--- src/rtl/img2col_map_ctrl.sv ---
// img2col PU write-address sequencer: BUFFER preloads KERNEL rows, WORK streams NUM_ROUNDS rows.
// Each address step is gated by advance; abort returns to IDLE without a done pulse.
module img2col_map_ctrl #(
    parameter int KERNEL     = 5,
    parameter int NUM_PU     = 28,
    parameter int NUM_ROUNDS = 28,
    parameter int CW         = 6
) (
    input  logic          clk,
    input  logic          rst,
    input  logic          start,
    input  logic          abort,
    input  logic          advance,
    output logic          out_valid,
    output logic          buffering,
    output logic          working,
    output logic          busy,
    output logic          done,
    output logic [CW-1:0] pu_addr,
    output logic [CW-1:0] pu_no,
    output logic [CW-1:0] row_no,
    output logic [CW-1:0] round
);

    localparam longint LP_SPAN = longint'(1) << CW;

    if (KERNEL < 1 || NUM_PU < 1 || NUM_ROUNDS < 1 || CW < 1 ||
        longint'(KERNEL) >= LP_SPAN || longint'(NUM_PU) >= LP_SPAN ||
        longint'(NUM_ROUNDS) >= LP_SPAN) begin : g_param_check
        $error("img2col_map_ctrl: invalid parameters (need all >= 1 and 2^CW > max(KERNEL, NUM_PU, NUM_ROUNDS))");
    end

    localparam logic [CW-1:0] LP_K_LAST   = CW'(KERNEL - 1);
    localparam logic [CW-1:0] LP_PU_LAST  = CW'(NUM_PU - 1);
    localparam logic [CW-1:0] LP_RND_LAST = CW'(NUM_ROUNDS - 1);

    typedef enum logic [1:0] {
        S_IDLE,
        S_BUFFER,
        S_WORK,
        S_DONE
    } state_t;

    state_t        r_state;
    state_t        w_state_nx;
    logic [CW-1:0] r_pu_addr, r_pu_no, r_row_no, r_round;
    logic [CW-1:0] w_pu_addr_nx, w_pu_no_nx, w_row_no_nx, w_round_nx;
    logic          w_slot_end;
    logic          w_row_end;

    assign w_slot_end = (r_pu_addr == LP_K_LAST);
    assign w_row_end  = w_slot_end && (r_pu_no == LP_PU_LAST);

    always_ff @(posedge clk or posedge rst) begin
        if (rst) begin
            r_state   <= S_IDLE;
            r_pu_addr <= '0;
            r_pu_no   <= '0;
            r_row_no  <= '0;
            r_round   <= '0;
        end else begin
            r_state   <= w_state_nx;
            r_pu_addr <= w_pu_addr_nx;
            r_pu_no   <= w_pu_no_nx;
            r_row_no  <= w_row_no_nx;
            r_round   <= w_round_nx;
        end
    end

    always_comb begin
        w_state_nx   = r_state;
        w_pu_addr_nx = r_pu_addr;
        w_pu_no_nx   = r_pu_no;
        w_row_no_nx  = r_row_no;
        w_round_nx   = r_round;
        if (abort) begin
            w_state_nx   = S_IDLE;
            w_pu_addr_nx = '0;
            w_pu_no_nx   = '0;
            w_row_no_nx  = '0;
            w_round_nx   = '0;
        end else begin
            unique case (r_state)
                S_IDLE: begin
                    w_pu_addr_nx = '0;
                    w_pu_no_nx   = '0;
                    w_row_no_nx  = '0;
                    w_round_nx   = '0;
                    if (start) w_state_nx = S_BUFFER;
                end
                S_BUFFER, S_WORK: begin
                    // The final WORK step moves to DONE without stepping, so the last address stays visible.
                    if (advance) begin
                        if (r_state == S_WORK && w_row_end && r_round == LP_RND_LAST) begin
                            w_state_nx = S_DONE;
                        end else begin
                            w_pu_addr_nx = w_slot_end ? '0 : r_pu_addr + CW'(1);
                            if (w_slot_end) w_pu_no_nx = w_row_end ? '0 : r_pu_no + CW'(1);
                            if (w_row_end) begin
                                if (r_state == S_BUFFER) begin
                                    if (r_row_no == LP_K_LAST) begin
                                        w_state_nx = S_WORK;
                                        w_round_nx = '0;
                                    end else begin
                                        w_row_no_nx = r_row_no + CW'(1);
                                    end
                                end else begin
                                    w_round_nx = r_round + CW'(1);
                                end
                            end
                        end
                    end
                end
                S_DONE: begin
                    w_state_nx   = S_IDLE;
                    w_pu_addr_nx = '0;
                    w_pu_no_nx   = '0;
                    w_row_no_nx  = '0;
                    w_round_nx   = '0;
                end
                default: w_state_nx = S_IDLE;
            endcase
        end
    end

    assign out_valid = (r_state == S_BUFFER) || (r_state == S_WORK);
    assign buffering = (r_state == S_BUFFER);
    assign working   = (r_state == S_WORK);
    assign busy      = (r_state != S_IDLE);
    assign done      = (r_state == S_DONE);
    assign pu_addr   = r_pu_addr;
    assign pu_no     = r_pu_no;
    assign row_no    = r_row_no;
    assign round     = r_round;

endmodule

--- config.mk ---
export PLATFORM = ihp-sg13g2
export DESIGN_NAME = img2col_map_ctrl
export DESIGN_NICKNAME = d
export VERILOG_FILES = /design/src/rtl/img2col_map_ctrl.sv
export SDC_FILE = /design/constraint.sdc
export NUM_CORES = 1
export LEC_CHECK = 0
export ABC_AREA = 1
export BUFFER_PORTS_ARGS = -buffer_cell sg13g2_buf_1
export CORE_UTILIZATION = 30
export CTS_CLUSTER_DIAMETER = 150
export DETAILED_ROUTE_END_ITERATION = 8
export PLACE_DENSITY = 0.56
export SYNTH_ARGS = -nofsm -noshare
export SYNTH_HDL_FRONTEND = slang
export SYNTH_SLANG_ARGS = --single-unit
export TNS_END_PERCENT = 100
--- constraint.sdc ---
create_clock -name clk -period 2.65 [get_ports clk]
set_input_delay 0.265 -clock clk [delete_from_list [all_inputs] [get_ports clk]]
set_output_delay 0.265 -clock clk [all_outputs]
set_load 0.005 [all_outputs]
Word level (Yosys, flattened, before mapping)
Cells that the tools add are included.
{"block": "word_totals", "register_bits": 26, "latchBits": 0, "ram_bits": 0, "romBits": 0, "output_inout_bits": 29, "n_memories": 0}
{"block": "classes", "addsub": 4, "n_mul": 0, "div": 0, "magnitude_cmp": 0, "eq_ne": 18, "shifts": 0, "mux": 33, "bitwise": 0, "reduce_logical": 13}
{"op": "two-way mux 6 bit", "count": 21}
{"op": "case mux 6 bit (2 select lines)", "count": 4}
{"op": "adder 6 x 1 -> 6 bit, second input constant", "count": 4}
{"op": "!= test 3 bit, second input constant", "count": 7}
{"op": "!= test 4 bit, second input constant", "count": 4}
{"op": "two-way mux 2 bit", "count": 7}
{"op": "equality test 6 x 3 -> 1 bit, second input constant", "count": 2}
{"op": "equality test 6 x 5 -> 1 bit, second input constant", "count": 2}
{"op": "AND reduction 5 bit", "count": 2}
{"op": "case mux 2 bit (3 select lines)", "count": 1}
{"op": "equality test 2 bit, second input constant", "count": 2}
{"op": "AND reduction 4 bit", "count": 1}
{"op": "OR reduction 2 bit", "count": 2}
{"op": "logical AND 1 bit", "count": 3}
{"op": "AND reduction 3 bit", "count": 1}
{"op": "equality test 2 x 1 -> 1 bit, second input constant", "count": 1}
{"op": "zero test 2 bit", "count": 1}
{"op": "AND reduction 2 bit", "count": 1}
{"op": "nonzero test 2 bit", "count": 1}
{"op": "logical OR 1 bit", "count": 1}

Depth between registers and ports, before layout
Gate-level depths: netlist of run 1.
{"block": "depth", "ltp_word": 8, "mapped_depth": 11, "mapped_depth_nobuf": 10}

Worst setup path after synthesis of run 1
OpenSTA, ideal clock, no wires.
{"block": "synth_timing", "path_kind": "reg-to-reg", "start": "register r_state[1]", "end": "register r_row_no[2] (netlist: row_no[2])", "arrival_ns": 0.979, "required_time_ns": 2.523, "setup_slack_ns": 1.545, "path_stages_with_launch": 11, "path_buffers": 2, "synth_period_minus_slack_ns": 1.105, "path_cell_list": "dfrbpq_1 inv_4 nor2_2 nor2_2 nor2_2 inv_4 buf_8 a21oi_2 nor3_2 buf_8 o21ai_1"}
{"block": "synth_via", "elab_chain_cells": 5, "word_cells_on_any_way": 16}
{"item": "from (decl)", "line_no": "44", "source": "state_t r_state;"}
{"item": "from (signal assigned)", "line_no": "62", "source": "r_state <= w_state_nx;"}
{"item": "equality test 2 bit (*)"}
{"item": "named net working", "line_no": "16", "source": "output logic working,"}
{"item": "logical AND 1 bit (2 in a row)", "line_no": "94", "source": "if (r_state == S_WORK && w_row_end && r_round == LP_RND_LAST) begin"}
{"item": "!= test 3 bit (no source line)"}
{"item": "AND reduction 5 bit (no source line)"}
{"item": "to (signal assigned)", "line_no": "65", "source": "r_row_no <= w_row_no_nx;"}
{"item": "to (decl)", "line_no": "46", "source": "logic [CW-1:0] r_pu_addr, r_pu_no, r_row_no, r_round;"}
The timed path passes the listed nets; every way through them passes the cells marked *.
A chain may end at the register's enable or synchronous reset.

Final worst setup path of run 1
{"block": "layout_timing", "start": "register r_pu_no[0] (netlist: pu_no[0])", "end": "register r_pu_addr[2] (netlist: pu_addr[2])"}
{"block": "layout_via", "elab_chain_cells": 6}
{"item": "from (decl)", "line_no": "46"}
{"item": "from (signal assigned)", "line_no": "64", "source": "r_pu_no <= w_pu_no_nx;"}
{"item": "equality test 6 x 5 -> 1 bit", "line_no": "52", "source": "assign w_row_end = w_slot_end && (r_pu_no == LP_PU_LAST);"}
{"item": "logical AND 1 bit", "line_no": "52"}
{"item": "logical AND 1 bit (2 in a row)", "line_no": "94"}
{"item": "!= test 3 bit (no source line)"}
{"item": "AND reduction 2 bit (no source line)"}
{"item": "to (signal assigned)", "line_no": "63", "source": "r_pu_addr <= w_pu_addr_nx;"}
{"item": "to (decl)", "line_no": "46"}
No other way between the ends.

==> metrics.md, run 1 <==
| Metric | Value |
|---|---|
| Worst skew pair latency | `200 ps` |
| Root buffer cell | `buf_4` |
| CORE AREA | `9770 µm²` |
| GRT overflow | `0` |
| Area of the die | `18200 µm²` |
| Area growth from synthesis to layout | `10.4%` |
| Grt Metal4 use | `0` |
| # setup viols final | `0` |
| CP required | `2710 ps` |
| Reg2reg path depth | `9` |
| PwrDens | `305 nW/µm²` |
| Yosys top cell by area | `dfrbpq_1` |
| Seq/Total Area, Yosys | `0.424` |
| CTS resizes | `0` |
| Fraction of layout cells with a size suffix above 1 | `0.0571` |
| Syn Std Cell Area | `3000 µm²` |
| Avg WL per Cell | `19.9 µm` |
| Flop-to-flop setup slack | `1260 ps` |
| Part of the cycle the worst path needs | `0.524` |
| Relative slew margins | `0.895` |
| Syn avg cell area | `12.7 µm²` |
| GRT Metal2 Usage | `0.0978` |
| Largest net degree at the start of global routing | `9` |
| Post-route ant nets | `0` |
| Vias in the first global route | `1605` |
| Setup TNS | `0 ps` |
| Synth area leaders | `dfrbpq_1 42%, nand2_1 18%, nor2_1 6.5%, nand3_1 6.0%, o21ai_1 5.1%` |
| Syn. warnings | `1` |
| Hold Vio Cnt, Final | `0` |
| Arr. time, crit path | `1450 ps` |
| CP Max Fanout | `8` |
| Via/cell ratio | `5.47` |
| Most Crowded Layer GR | `Metal2` |
| Slowest CP cell | `dfrbpq_1` |
| CP Capture Type | `flop` |
| Final HPWL DP | `4470 µm` |
| CTS clk-pin slew, worst paths | `50 ps` |
| Post-synthesis cell type count | `21` |
| Antenna violations before repair | `0` |
| DIE HEIGHT | `135 µm` |
| Final min period | `1390 ps` |
| CTS Sinks | `26` |
| WHS Endpoint | `round[1]` |
| Worst slew pin tran | `263 ps` |
| CP most frequent cell | `nand2_1` |
| Leakage power | `405 nW` |
| PortBufs | `33` |
| Clock buffer depth | `2` |
| RR Endpoint | `pu_addr[2]` |
| Clk_skew | `6.76 ps` |
| CP max stage delay | `240 ps` |
| DRT Pass-1 Iters | `4` |
| Max-fanout violation count | `0` |
| WS Path Type | `reg2reg` |
| Worst-case vdd ir drop | `2.31 mV` |
| Mapped Nets | `241` |
| Reg2reg start | `pu_no[0]` |
| DRC Markers | `0` |
| Fin. max-slew vios | `0` |
| # rows | `26` |
| Iter 0 DRT Violations | `78` |
| CTS tree | `done` |
| Inserted Clock Buffers | `5` |
| Fmax | `0.721 GHz` |
| First-pass GRT wire length | `9160 µm` |
| N_diodes | `0` |
| Synthesized instance count | `236` |
| Die width | `135 µm` |
| Fillcell total | `690` |
| Final estimated routing congestion in global placement | `0.473` |
| IO Count | `34` |
| Hold_buf cts | `0` |
| GRT Util Overall | `0.0439` |
| Worst hold path class | `reg2reg` |
| #FFs+latches synth | `26` |
| Routed WL | `5580 µm` |
| Hold slack | `318 ps` |
| Post-layout net count | `285` |
| RSZ-0062 raised after global routing | `false` |
| Top cell type's share of synthesized area | `0.424` |
| MaxCap Viol Count | `0` |
| CP Launch Type | `flop` |
| Postcts setup bufs | `0` |
| Status | `completed` |
| H-tree depth | `2` |
| CP Cell Sequence | `nand2_1 > nor2_1 > nand2_1 > nor2_1 > nand3_1 > nand2_2 > buf_1 > nand2_1 > o21ai_1` |
| Hold Path Origin | `round[1]` |
| Worst Hold Depth | `2` |
| Tapcells | `0` |
| Effective utilization at floorplan | `0.308` |
| Metal3 GRT Util | `0.0796` |
| Total number of vias | `1531` |
## area by class of cell
cell class	instances	area, µm²	share of cell area
clock buffer	5	72.6	0.0219
clock inverter	2	10.9	0.00328
sequential	26	1270	0.384
inverter	25	147	0.0443
multi-input combinational	182	1520	0.459
timing repair buffer	40	290	0.0875
## power breakdown
part           total (mW)  switching, mW  internal (mW)
registers           0.612         0.0283          0.584
clock network       0.164         0.0912         0.0723
logic               0.237          0.157         0.0795
## per-layer routing
| metal | routed length, µm | vias up |
|---|---|---|
| Metal1 | - | 857 |
| Metal2 | 2850 | 656 |
| Metal3 | 2700 | 18 |
| Metal4 | 31 | 0 |
| Metal5 | 0 | - |
## cells in the mapped netlist (all sizes together)
master	number
or2	1
o21ai	17
a21oi	7
inv	25
dfrbpq	26
xnor2	4
nand2	75
nor2b	9
nand2b	6
nor2	32
buf	3
nand3b	1
nor3	10
nand3	20
## cells in the final DEF (no fill, tap or decap), types with 2 or more instances in the layout
master and n:
nor2_1 27, nor2_2 5, nor2b_1 9, buf_1 40, inv_1 25, nand2b_1 5, nand2_1 74, buf_4 5
xnor2_1 4, dfrbpq_1 26, a21oi_1 6, inv_4 2, o21ai_1 17, nor3_1 9, nand3_1 20
## sequential cells by signal, indices dropped and copies added, names as in the netlist
signal,count
r_state,2
round,6
row_no,6
pu_addr,6
pu_no,6
## logic make-up after synthesis
logic type,synth area share
xor gates and xnor gates,0.0193
DFF,0.424
and+or+nand+nor,0.413
AOI/OAI and AO/OA,0.0743
buffers and inverters,0.0694
## how the worst max path moves through the flow
stage | start | to | slack (ps) | cells past startpoint
floorplan | r_state[1] | row_no[2] | 1540 | 10
global placement | pu_no[0] | pu_addr[2] | 1290 | 9
detailed placement | pu_no[0] | pu_addr[2] | 1290 | 9
CTS | pu_no[0] | pu_addr[2] | 1260 | 9
global route | pu_no[0] | pu_addr[2] | 1100 | 9
finish | pu_no[0] | pu_addr[2] | 1260 | 9
## metrics by stage
stage	setup WS, ps	area, µm²	cells	total power, mW	util
final	1260	3320	280	1.01	0.340
after global routing	1100	3320	280	1.08	0.340
after CTS	1260	3320	280	1.03	0.340
after detailed placement	1290	3230	273	0.864	0.331
after global placement	1290	3230	273	0.865	0.331
after floorplan	1540	3000	236	0.798	-
## worst max-delay path: cells and delay by family, from the launching register on
| kind | cells | cell delay (ps) |
|---|---|---|
| compound gates | 1 | 50 |
| buf+inv | 1 | 170 |
| simple gates | 7 | 790 |
| flops | 1 | 240 |
Note: power is estimated with default switching activity, not from simulation.
==> run 2, diff against run 1 <==
--- a/config.mk
+++ b/config.mk
@@ -5,12 +5,12 @@
 export SDC_FILE = /design/constraint.sdc
 export NUM_CORES = 1
 export LEC_CHECK = 0
-export ABC_AREA = 1
+export ABC_AREA = 0
 export BUFFER_PORTS_ARGS = -buffer_cell sg13g2_buf_1
 export CORE_UTILIZATION = 30
 export CTS_CLUSTER_DIAMETER = 150
 export DETAILED_ROUTE_END_ITERATION = 8
-export PLACE_DENSITY = 0.56
+export PLACE_DENSITY = 0.59
 export SYNTH_ARGS = -nofsm -noshare
 export SYNTH_HDL_FRONTEND = slang
 export SYNTH_SLANG_ARGS = --single-unit
==> constraint.sdc (replaced) <==
create_clock -name clk -period 1.25 [get_ports clk]
set_input_delay 0.125 -clock clk [delete_from_list [all_inputs] [get_ports clk]]
set_output_delay 0.125 -clock clk [all_outputs]
set_load 0.005 [all_outputs]
==> metrics.md, run 2 <==
| Metric | Value |
|---|---|
| WS Path Type | `reg2reg` |
| Relative slew margins | `0.901 (+0.00584)` |
| RSZ-0062 raised after global routing | `true` |
| Most common cell after layout, fill and taps aside | `buf_1` |
| Crit path capture | `pu_addr[0]` |
| Fin. max-slew vios | `0 (unchanged)` |
| First-pass GRT wire length | `9380 µm (+2.4%)` |
| Iter 0 DRT Violations | `119 (+53%)` |
| Reg2reg path depth | `7 (-2)` |
| Part of the cycle the worst path needs | `0.976 (+0.453)` |
| Fillcell total | `554 (-20%)` |
| Fmax | `0.819 GHz (+14%)` |
| Die width | `130 µm (-3.8%)` |
| Syn Std Cell Area | `2710 µm² (-10%)` |
| Worst slew pin tran | `249 ps (-14.6 ps)` |
| Synth cell count leaders | `26 x dfrbpq_1, 22 x o21ai_1, 20 x nor2_1, 15 x nand3_1, 11 x inv_1` |
| Arr. time, crit path | `1300 ps (-150 ps)` |
| Effective utilization at floorplan | `0.315 (+0.00766)` |
| Tapcells | `0 (unchanged)` |
| DIE HEIGHT | `130 µm (-3.8%)` |
| Commonest cells after routing, fill and taps aside | `83 x buf_1, 23 x dfrbpq_1, 22 x o21ai_1` |
| CP max stage delay | `250 ps (about the same)` |
| #FFs+latches synth | `26 (unchanged)` |
| CTS Sinks | `26 (unchanged)` |
| Vias in the first global route | `1535 (-4.4%)` |
| CP Max Fanout | `8 (unchanged)` |
| Antenna violations before repair | `0 (unchanged)` |
| # rows | `24 (-7.7%)` |
| Largest net degree at the start of global routing | `9 (unchanged)` |
| CORE AREA | `8580 µm² (-12%)` |
| Flop-to-flop setup slack | `30 ps (-1230 ps)` |
| Status | `completed` |
| Via/cell ratio | `5.68 (+3.9%)` |
| Final HPWL DP | `4530 µm (+1.3%)` |
| Primary FF master, synth | `dfrbpq_1` |
| CP Capture Type | `flop` |
| Reg2reg start | `pu_no[0]` |
| DRC Markers | `0 (unchanged)` |
| Post-layout net count | `274 (-3.9%)` |
| Metal4 WL | `173 µm (+460%)` |
| FF/Latch Area | `1280 µm² (+0.43%)` |
| N_diodes | `0 (unchanged)` |
| Routed wl Metal3 | `2560 µm (-5.3%)` |
| Mapped Nets | `182 (-24%)` |
| Inserted Clock Buffers | `5 (unchanged)` |
| Area of the multi-input gates | `1380 µm² (-9.4%)` |
| DRT Pass-1 Iters | `4 (unchanged)` |
| Area post-placement | `3240 µm² (+0.34%)` |
| # setup viols final | `0 (unchanged)` |
| Synthesized instance count | `177 (-25%)` |
| Total number of vias | `1528 (-0.20%)` |
| Avg WL per Cell | `21.9 µm (+10%)` |
| Worst setup startpoint | `pu_no[0]` |
| Setup TNS | `0 ps (unchanged)` |
| Routed WL | `5900 µm (+5.7%)` |
| Root buffer cell | `buf_4` |
| Fraction of layout cells with a size suffix above 1 | `0.108 (+0.0507)` |
| Slowest CP cell | `or3_2` |
| Worst hold path class | `in2reg` |
| H-tree depth | `2 (unchanged)` |
| Area growth from synthesis to layout | `28.9%` |
| Area of the die | `16900 µm² (-7.4%)` |
| Max-fanout violation count | `0 (unchanged)` |
| CP Launch Type | `flop` |
| Syn. warnings | `1 (unchanged)` |
| Post-route cell area | `3490 µm² (+5.1%)` |
| Count leader, synth | `dfrbpq_1` |
| Hold Vio Cnt, Final | `0 (unchanged)` |
| GRT Util Overall | `0.0479 (+0.00391)` |
| Clock buffer depth | `2 (unchanged)` |
| Top cell type's share of synthesized area | `0.471 (+0.0469)` |
| Seq/Total Area, Yosys | `0.471 (+0.0469)` |
| Yosys top cell by area | `dfrbpq_1` |
| Clk_skew | `11.2 ps (+4.44 ps)` |
| Post-route ant nets | `0 (unchanged)` |
| Worst-case vdd ir drop | `4.54 mV (+96%)` |
| CTS tree | `done` |
| IO Count | `34 (unchanged)` |
| MaxCap Viol Count | `0 (unchanged)` |
| Synth area leaders | `dfrbpq_1 47%, o21ai_1 7.4%, nor2_1 5.4%, nand3_1 5.0%, xor2_1 3.8%` |
| WL Metal2 | `3150 µm (+11%)` |
| RR Endpoint | `pu_addr[0]` |
| Syn avg cell area | `15.3 µm² (+20%)` |
| Worst skew pair latency | `200 ps (about the same)` |
| Leakage power | `329 nW (-19%)` |
| PortBufs | `33 (unchanged)` |
| Final min period | `1220 ps (-167 ps)` |
| CP required | `1330 ps (-1380 ps)` |
| Hold_buf cts | `0 (unchanged)` |
| Post-synthesis cell type count | `31 (+48%)` |
| CTS clk-pin slew, worst paths | `60 ps (about the same)` |
| GRT overflow | `0 (unchanged)` |
| CP Cell Sequence | `nand3_1 > or3_2 > nor4_2 > nor2b_2 > buf_8 > a21oi_2 > mux2_1` |
| PwrDens | `441 nW/µm² (+45%)` |
| Final estimated routing congestion in global placement | `0.486 (+2.6%)` |
==> run 2: changes by cell type in the layout (fill, tap and decap cells not counted), moves of 7 or more <==
cell	before	now
nand2_1	74	10
xor2_1	0	7
inv_1	25	13
buf_1	40	83
nor2b_1	9	1
nand4_1	0	8
nor2_1	27	19
==> run 2: kinds of logic after synthesis <==
| logic type | count (synthesis) | share of synthesized area |
|---|---|---|
| buffers and inverters | 15 | 0.0335 |
| muxes | 3 | 0.0208 |
| AOI/OAI and AO/OA | 35 | 0.123 |
| and+or+nand+nor | 90 | 0.309 |
| xor gates and xnor gates | 8 | 0.0429 |
| DFF | 26 | 0.471 |
==> run 2: worst min path at each step <==
stage                 endpoint  depth (start not counted)  slack [ps]      start
floorplan           r_state[0]                          1         180      abort
global placement     row_no[1]                          2         320  row_no[1]
detailed placement    round[5]                          1         310   round[5]
CTS                 r_state[0]                          2         150      abort
global route        r_state[0]                          2         160      abort
finish              r_state[0]                          2         160      abort
==> run 2: layout make-up <==
| class | instances | area share |
|---|---|---|
| clock inverters | 2 | 0.00312 |
| clock buffers | 5 | 0.0208 |
| inverters | 11 | 0.0172 |
| flip-flops and latches | 26 | 0.367 |
| multi-input cells | 136 | 0.395 |
| repair buffers | 89 | 0.197 |
==> run 2: critical path: cells and delay by family, from the launching register on <==
kind                   cells  cell delay (ps)
and+or+nand+nor            4              630
DFF                        1              200
muxes                      1              140
buffers and inverters      1              100
AOI/OAI and AO/OA          1               40
==> run 2: per-stage QoR <==
stage / setup slack, ps / util / instances / hold slack [ps] / power [mW]
3_5_place_dp: 28.5 / 0.378 / 247 / 309 / 1.21
2_1_floorplan: -0.590 / - / 177 / 184 / 1.18
5_1_grt: -38.2 / 0.407 / 269 / 163 / 1.58
3_3_place_gp: 28.6 / 0.378 / 247 / 316 / 1.21
4_1_cts: 21.8 / 0.391 / 255 / 149 / 1.54
6_report: 29.7 / 0.407 / 269 / 156 / 1.54
==> run 2: repair_timing <==
action	in CTS	in global routing
pin swaps	0	7
gates resized for setup	0	7
cloned	0	0
setup endpoints to repair	2	17
setup buffers	1	14
==> run 2: where the power goes <==
part	total [mW]	switching, mW	internal, mW
Combinational	0.0701	0.0433	0.0268
Clock	0.343	0.189	0.153
Sequential	1.13	0.00143	1.12
==> run 2: metal layers <==
metal,vias to the layer above,global-route usage,part of all wire
Metal5,-,0,0.0027
Metal4,2,0,0.029
Metal3,36,0.0778,0.43
Metal2,667,0.119,0.53
Metal1,823,-,-
==> run 3, diff against run 2 <==
--- a/config.mk
+++ b/config.mk
@@ -7,10 +7,11 @@
 export LEC_CHECK = 0
 export ABC_AREA = 0
 export BUFFER_PORTS_ARGS = -buffer_cell sg13g2_buf_1
-export CORE_UTILIZATION = 30
+export CORE_UTILIZATION = 59
+export CTS_BUF_LIST = sg13g2_buf_8 sg13g2_buf_16
 export CTS_CLUSTER_DIAMETER = 150
 export DETAILED_ROUTE_END_ITERATION = 8
-export PLACE_DENSITY = 0.59
+export PLACE_DENSITY = 0.94
 export SYNTH_ARGS = -nofsm -noshare
 export SYNTH_HDL_FRONTEND = slang
 export SYNTH_SLANG_ARGS = --single-unit
==> constraint.sdc (replaced) <==
create_clock -name clk -period 1.6 [get_ports clk]
set_input_delay 0.16 -clock clk [delete_from_list [all_inputs] [get_ports clk]]
set_output_delay 0.16 -clock clk [all_outputs]
set_load 0.005 [all_outputs]
==> metrics.md, run 3 (synthesis gave the netlist of run 2 again) <==
| Metric | Value |
|---|---|
| Top Layer Used | `Metal4` |
| Area of the die | `10600 µm² (-38%)` |
| Inserted Clock Buffers | `5 (unchanged)` |
| Effective utilization at floorplan | `0.626 (+0.311)` |
| IO Count | `34 (unchanged)` |
| H-tree depth | `2 (unchanged)` |
| Post-route cell area | `3120 µm² (-10%)` |
| Hold slack | `252 ps (+96.2 ps)` |
| Fillcell total | `210 (-62%)` |
| Clock buffer depth | `2 (unchanged)` |
| WS Path Type | `reg2reg` |
| DRT Pass-1 Iters | `4 (unchanged)` |
| WHS Endpoint | `r_state[0]` |
| Post-route ant nets | `0 (unchanged)` |
| First-pass GRT wire length | `8520 µm (-9.1%)` |
| Status | `completed` |
| Worst hold path class | `in2reg` |
| Postcts setup bufs | `0 (-1)` |
| Setup WS post-layout | `149 ps (+119 ps)` |
| Routed wl Metal3 | `2100 µm (-18%)` |
| Iter 0 DRT Violations | `116 (-2.5%)` |
| Hold_buf cts | `0 (unchanged)` |
| MaxCap Viol Count | `0 (unchanged)` |
| Relative slew margins | `0.868 (-0.0330)` |
| Worst Hold Depth | `2 (unchanged)` |
| Leakage power | `88.3 nW (-73%)` |
| RSZ-0062 raised after global routing | `false` |
| CORE AREA | `4320 µm² (-50%)` |
| WL Metal2 | `2730 µm (-13%)` |
| CTS Sinks | `26 (unchanged)` |
| Tapcells | `0 (unchanged)` |
| Vias in the first global route | `1389 (-9.5%)` |
| Clk_skew | `3.41 ps (-7.79 ps)` |
| Fraction of layout cells with a size suffix above 1 | `0.0625 (-0.0453)` |
| Metal4 WL | `206 µm (+19%)` |
| CP required | `1630 ps (+300 ps)` |
| Util after Layout | `0.723 (+0.317)` |
| Commonest cells after routing, fill and taps aside | `44 x buf_1, 26 x dfrbpq_1, 22 x o21ai_1` |
| CTS tree | `done` |
| Setup TNS | `0 ps (unchanged)` |
| Hold Path Origin | `abort` |
| Flop-to-flop setup slack | `150 ps (+120 ps)` |
| GRT Util Overall | `0.0723 (+0.0244)` |
| Antenna violations before repair | `0 (unchanged)` |
| Root buffer cell | `buf_8` |
| Reg2reg start | `pu_no[0]` |
| DRC Markers | `0 (unchanged)` |
| Hold Vio Cnt, Final | `0 (unchanged)` |
| Largest net degree at the start of global routing | `9 (unchanged)` |
| Fmax | `0.689 GHz (-16%)` |
| Worst skew pair latency | `140 ps (-60 ps)` |
| CP Capture Type | `flop` |
| Setup WS pre-CTS | `183 ps (+154 ps)` |
| GRT overflow | `0 (unchanged)` |
| # rows | `17 (-29%)` |
| Total number of vias | `1383 (-9.5%)` |
| Arr. time, crit path | `1480 ps (+180 ps)` |
| Reg2reg path depth | `6 (-1)` |
| Post-layout net count | `229 (-16%)` |
| CP Max Fanout | `8 (unchanged)` |
| DIE HEIGHT | `103 µm (-21%)` |
| Part of the cycle the worst path needs | `0.907 (-0.0691)` |
| CTS clk-pin slew, worst paths | `30 ps (-30 ps)` |
| Most common cell after layout, fill and taps aside | `buf_1` |
| Final HPWL DP | `3920 µm (-13%)` |
| Avg WL per Cell | `22.5 µm (+2.6%)` |
| PortBufs | `33 (unchanged)` |
| Fin. max-slew vios | `0 (unchanged)` |
| Area growth from synthesis to layout | `15.4%` |
| Via/cell ratio | `6.17 (+8.7%)` |
| PwrDens | `423 nW/µm² (-4.1%)` |
| Routed WL | `5040 µm (-15%)` |
| Worst slew pin tran | `331 ps (+82.7 ps)` |
| RR Endpoint | `pu_addr[0]` |
| N_diodes | `0 (unchanged)` |
| Worst-case vdd ir drop | `2.35 mV (-48%)` |
| Final min period | `1450 ps (+231 ps)` |
| Area post-placement | `2990 µm² (-7.7%)` |
| Die width | `103 µm (-21%)` |
| Final estimated routing congestion in global placement | `0.489 (+0.72%)` |
| # setup viols final | `0 (unchanged)` |
| CP Launch Type | `flop` |
| Max-fanout violation count | `0 (unchanged)` |
| CTS resizes | `0 (unchanged)` |
## run 3: cell type report
type | instances | area (µm²) | area share
sequential | 26 | 1270 | 0.408
clock inverter | 2 | 10.9 | 0.00349
multi-input combinational | 136 | 1340 | 0.429
clock buffer | 5 | 118 | 0.0378
timing repair buffer | 44 | 319 | 0.102
inverter | 11 | 59.9 | 0.0192
## run 3: worst max-delay path, cell delays in order, from the launching register on
cell	delay (ps)
dfrbpq_1	240
nand3_1	140
or3_1	250
nor4_2	210
nor2b_2	250
a21oi_1	90
mux2_1	150
## run 3: worst max-delay path by stage
stage / from / to / slack, ps
finish: pu_no[0] / pu_addr[0] / 150
CTS: pu_no[0] / pu_addr[0] / 170
detailed placement: pu_no[0] / pu_addr[0] / 180
global placement: pu_no[0] / pu_addr[0] / 220
floorplan: pu_addr[2] / round[0] / 270
global route: pu_no[0] / pu_addr[0] / 30
## run 3: power by group
group / switching, mW / total [mW] / internal (mW)
combinational: 0.0284 / 0.0449 / 0.0164
sequential: 0.00335 / 0.886 / 0.883
clock: 0.156 / 0.390 / 0.234
total: 0.188 / 1.32 / 1.13
## run 3: per-stage QoR
step | cells | power [mW]
5_1_grt | 224 | 1.36
6_report | 224 | 1.32
3_5_place_dp | 217 | 0.939
3_3_place_gp | 217 | 0.938
2_1_floorplan | 177 | 0.922
4_1_cts | 224 | 1.33
## run 3: routing by layer
layer,GRT usage,vias to the layer above
Metal5,0,-
Metal4,0,0
Metal3,0.107,35
Metal2,0.194,615
Metal1,-,733
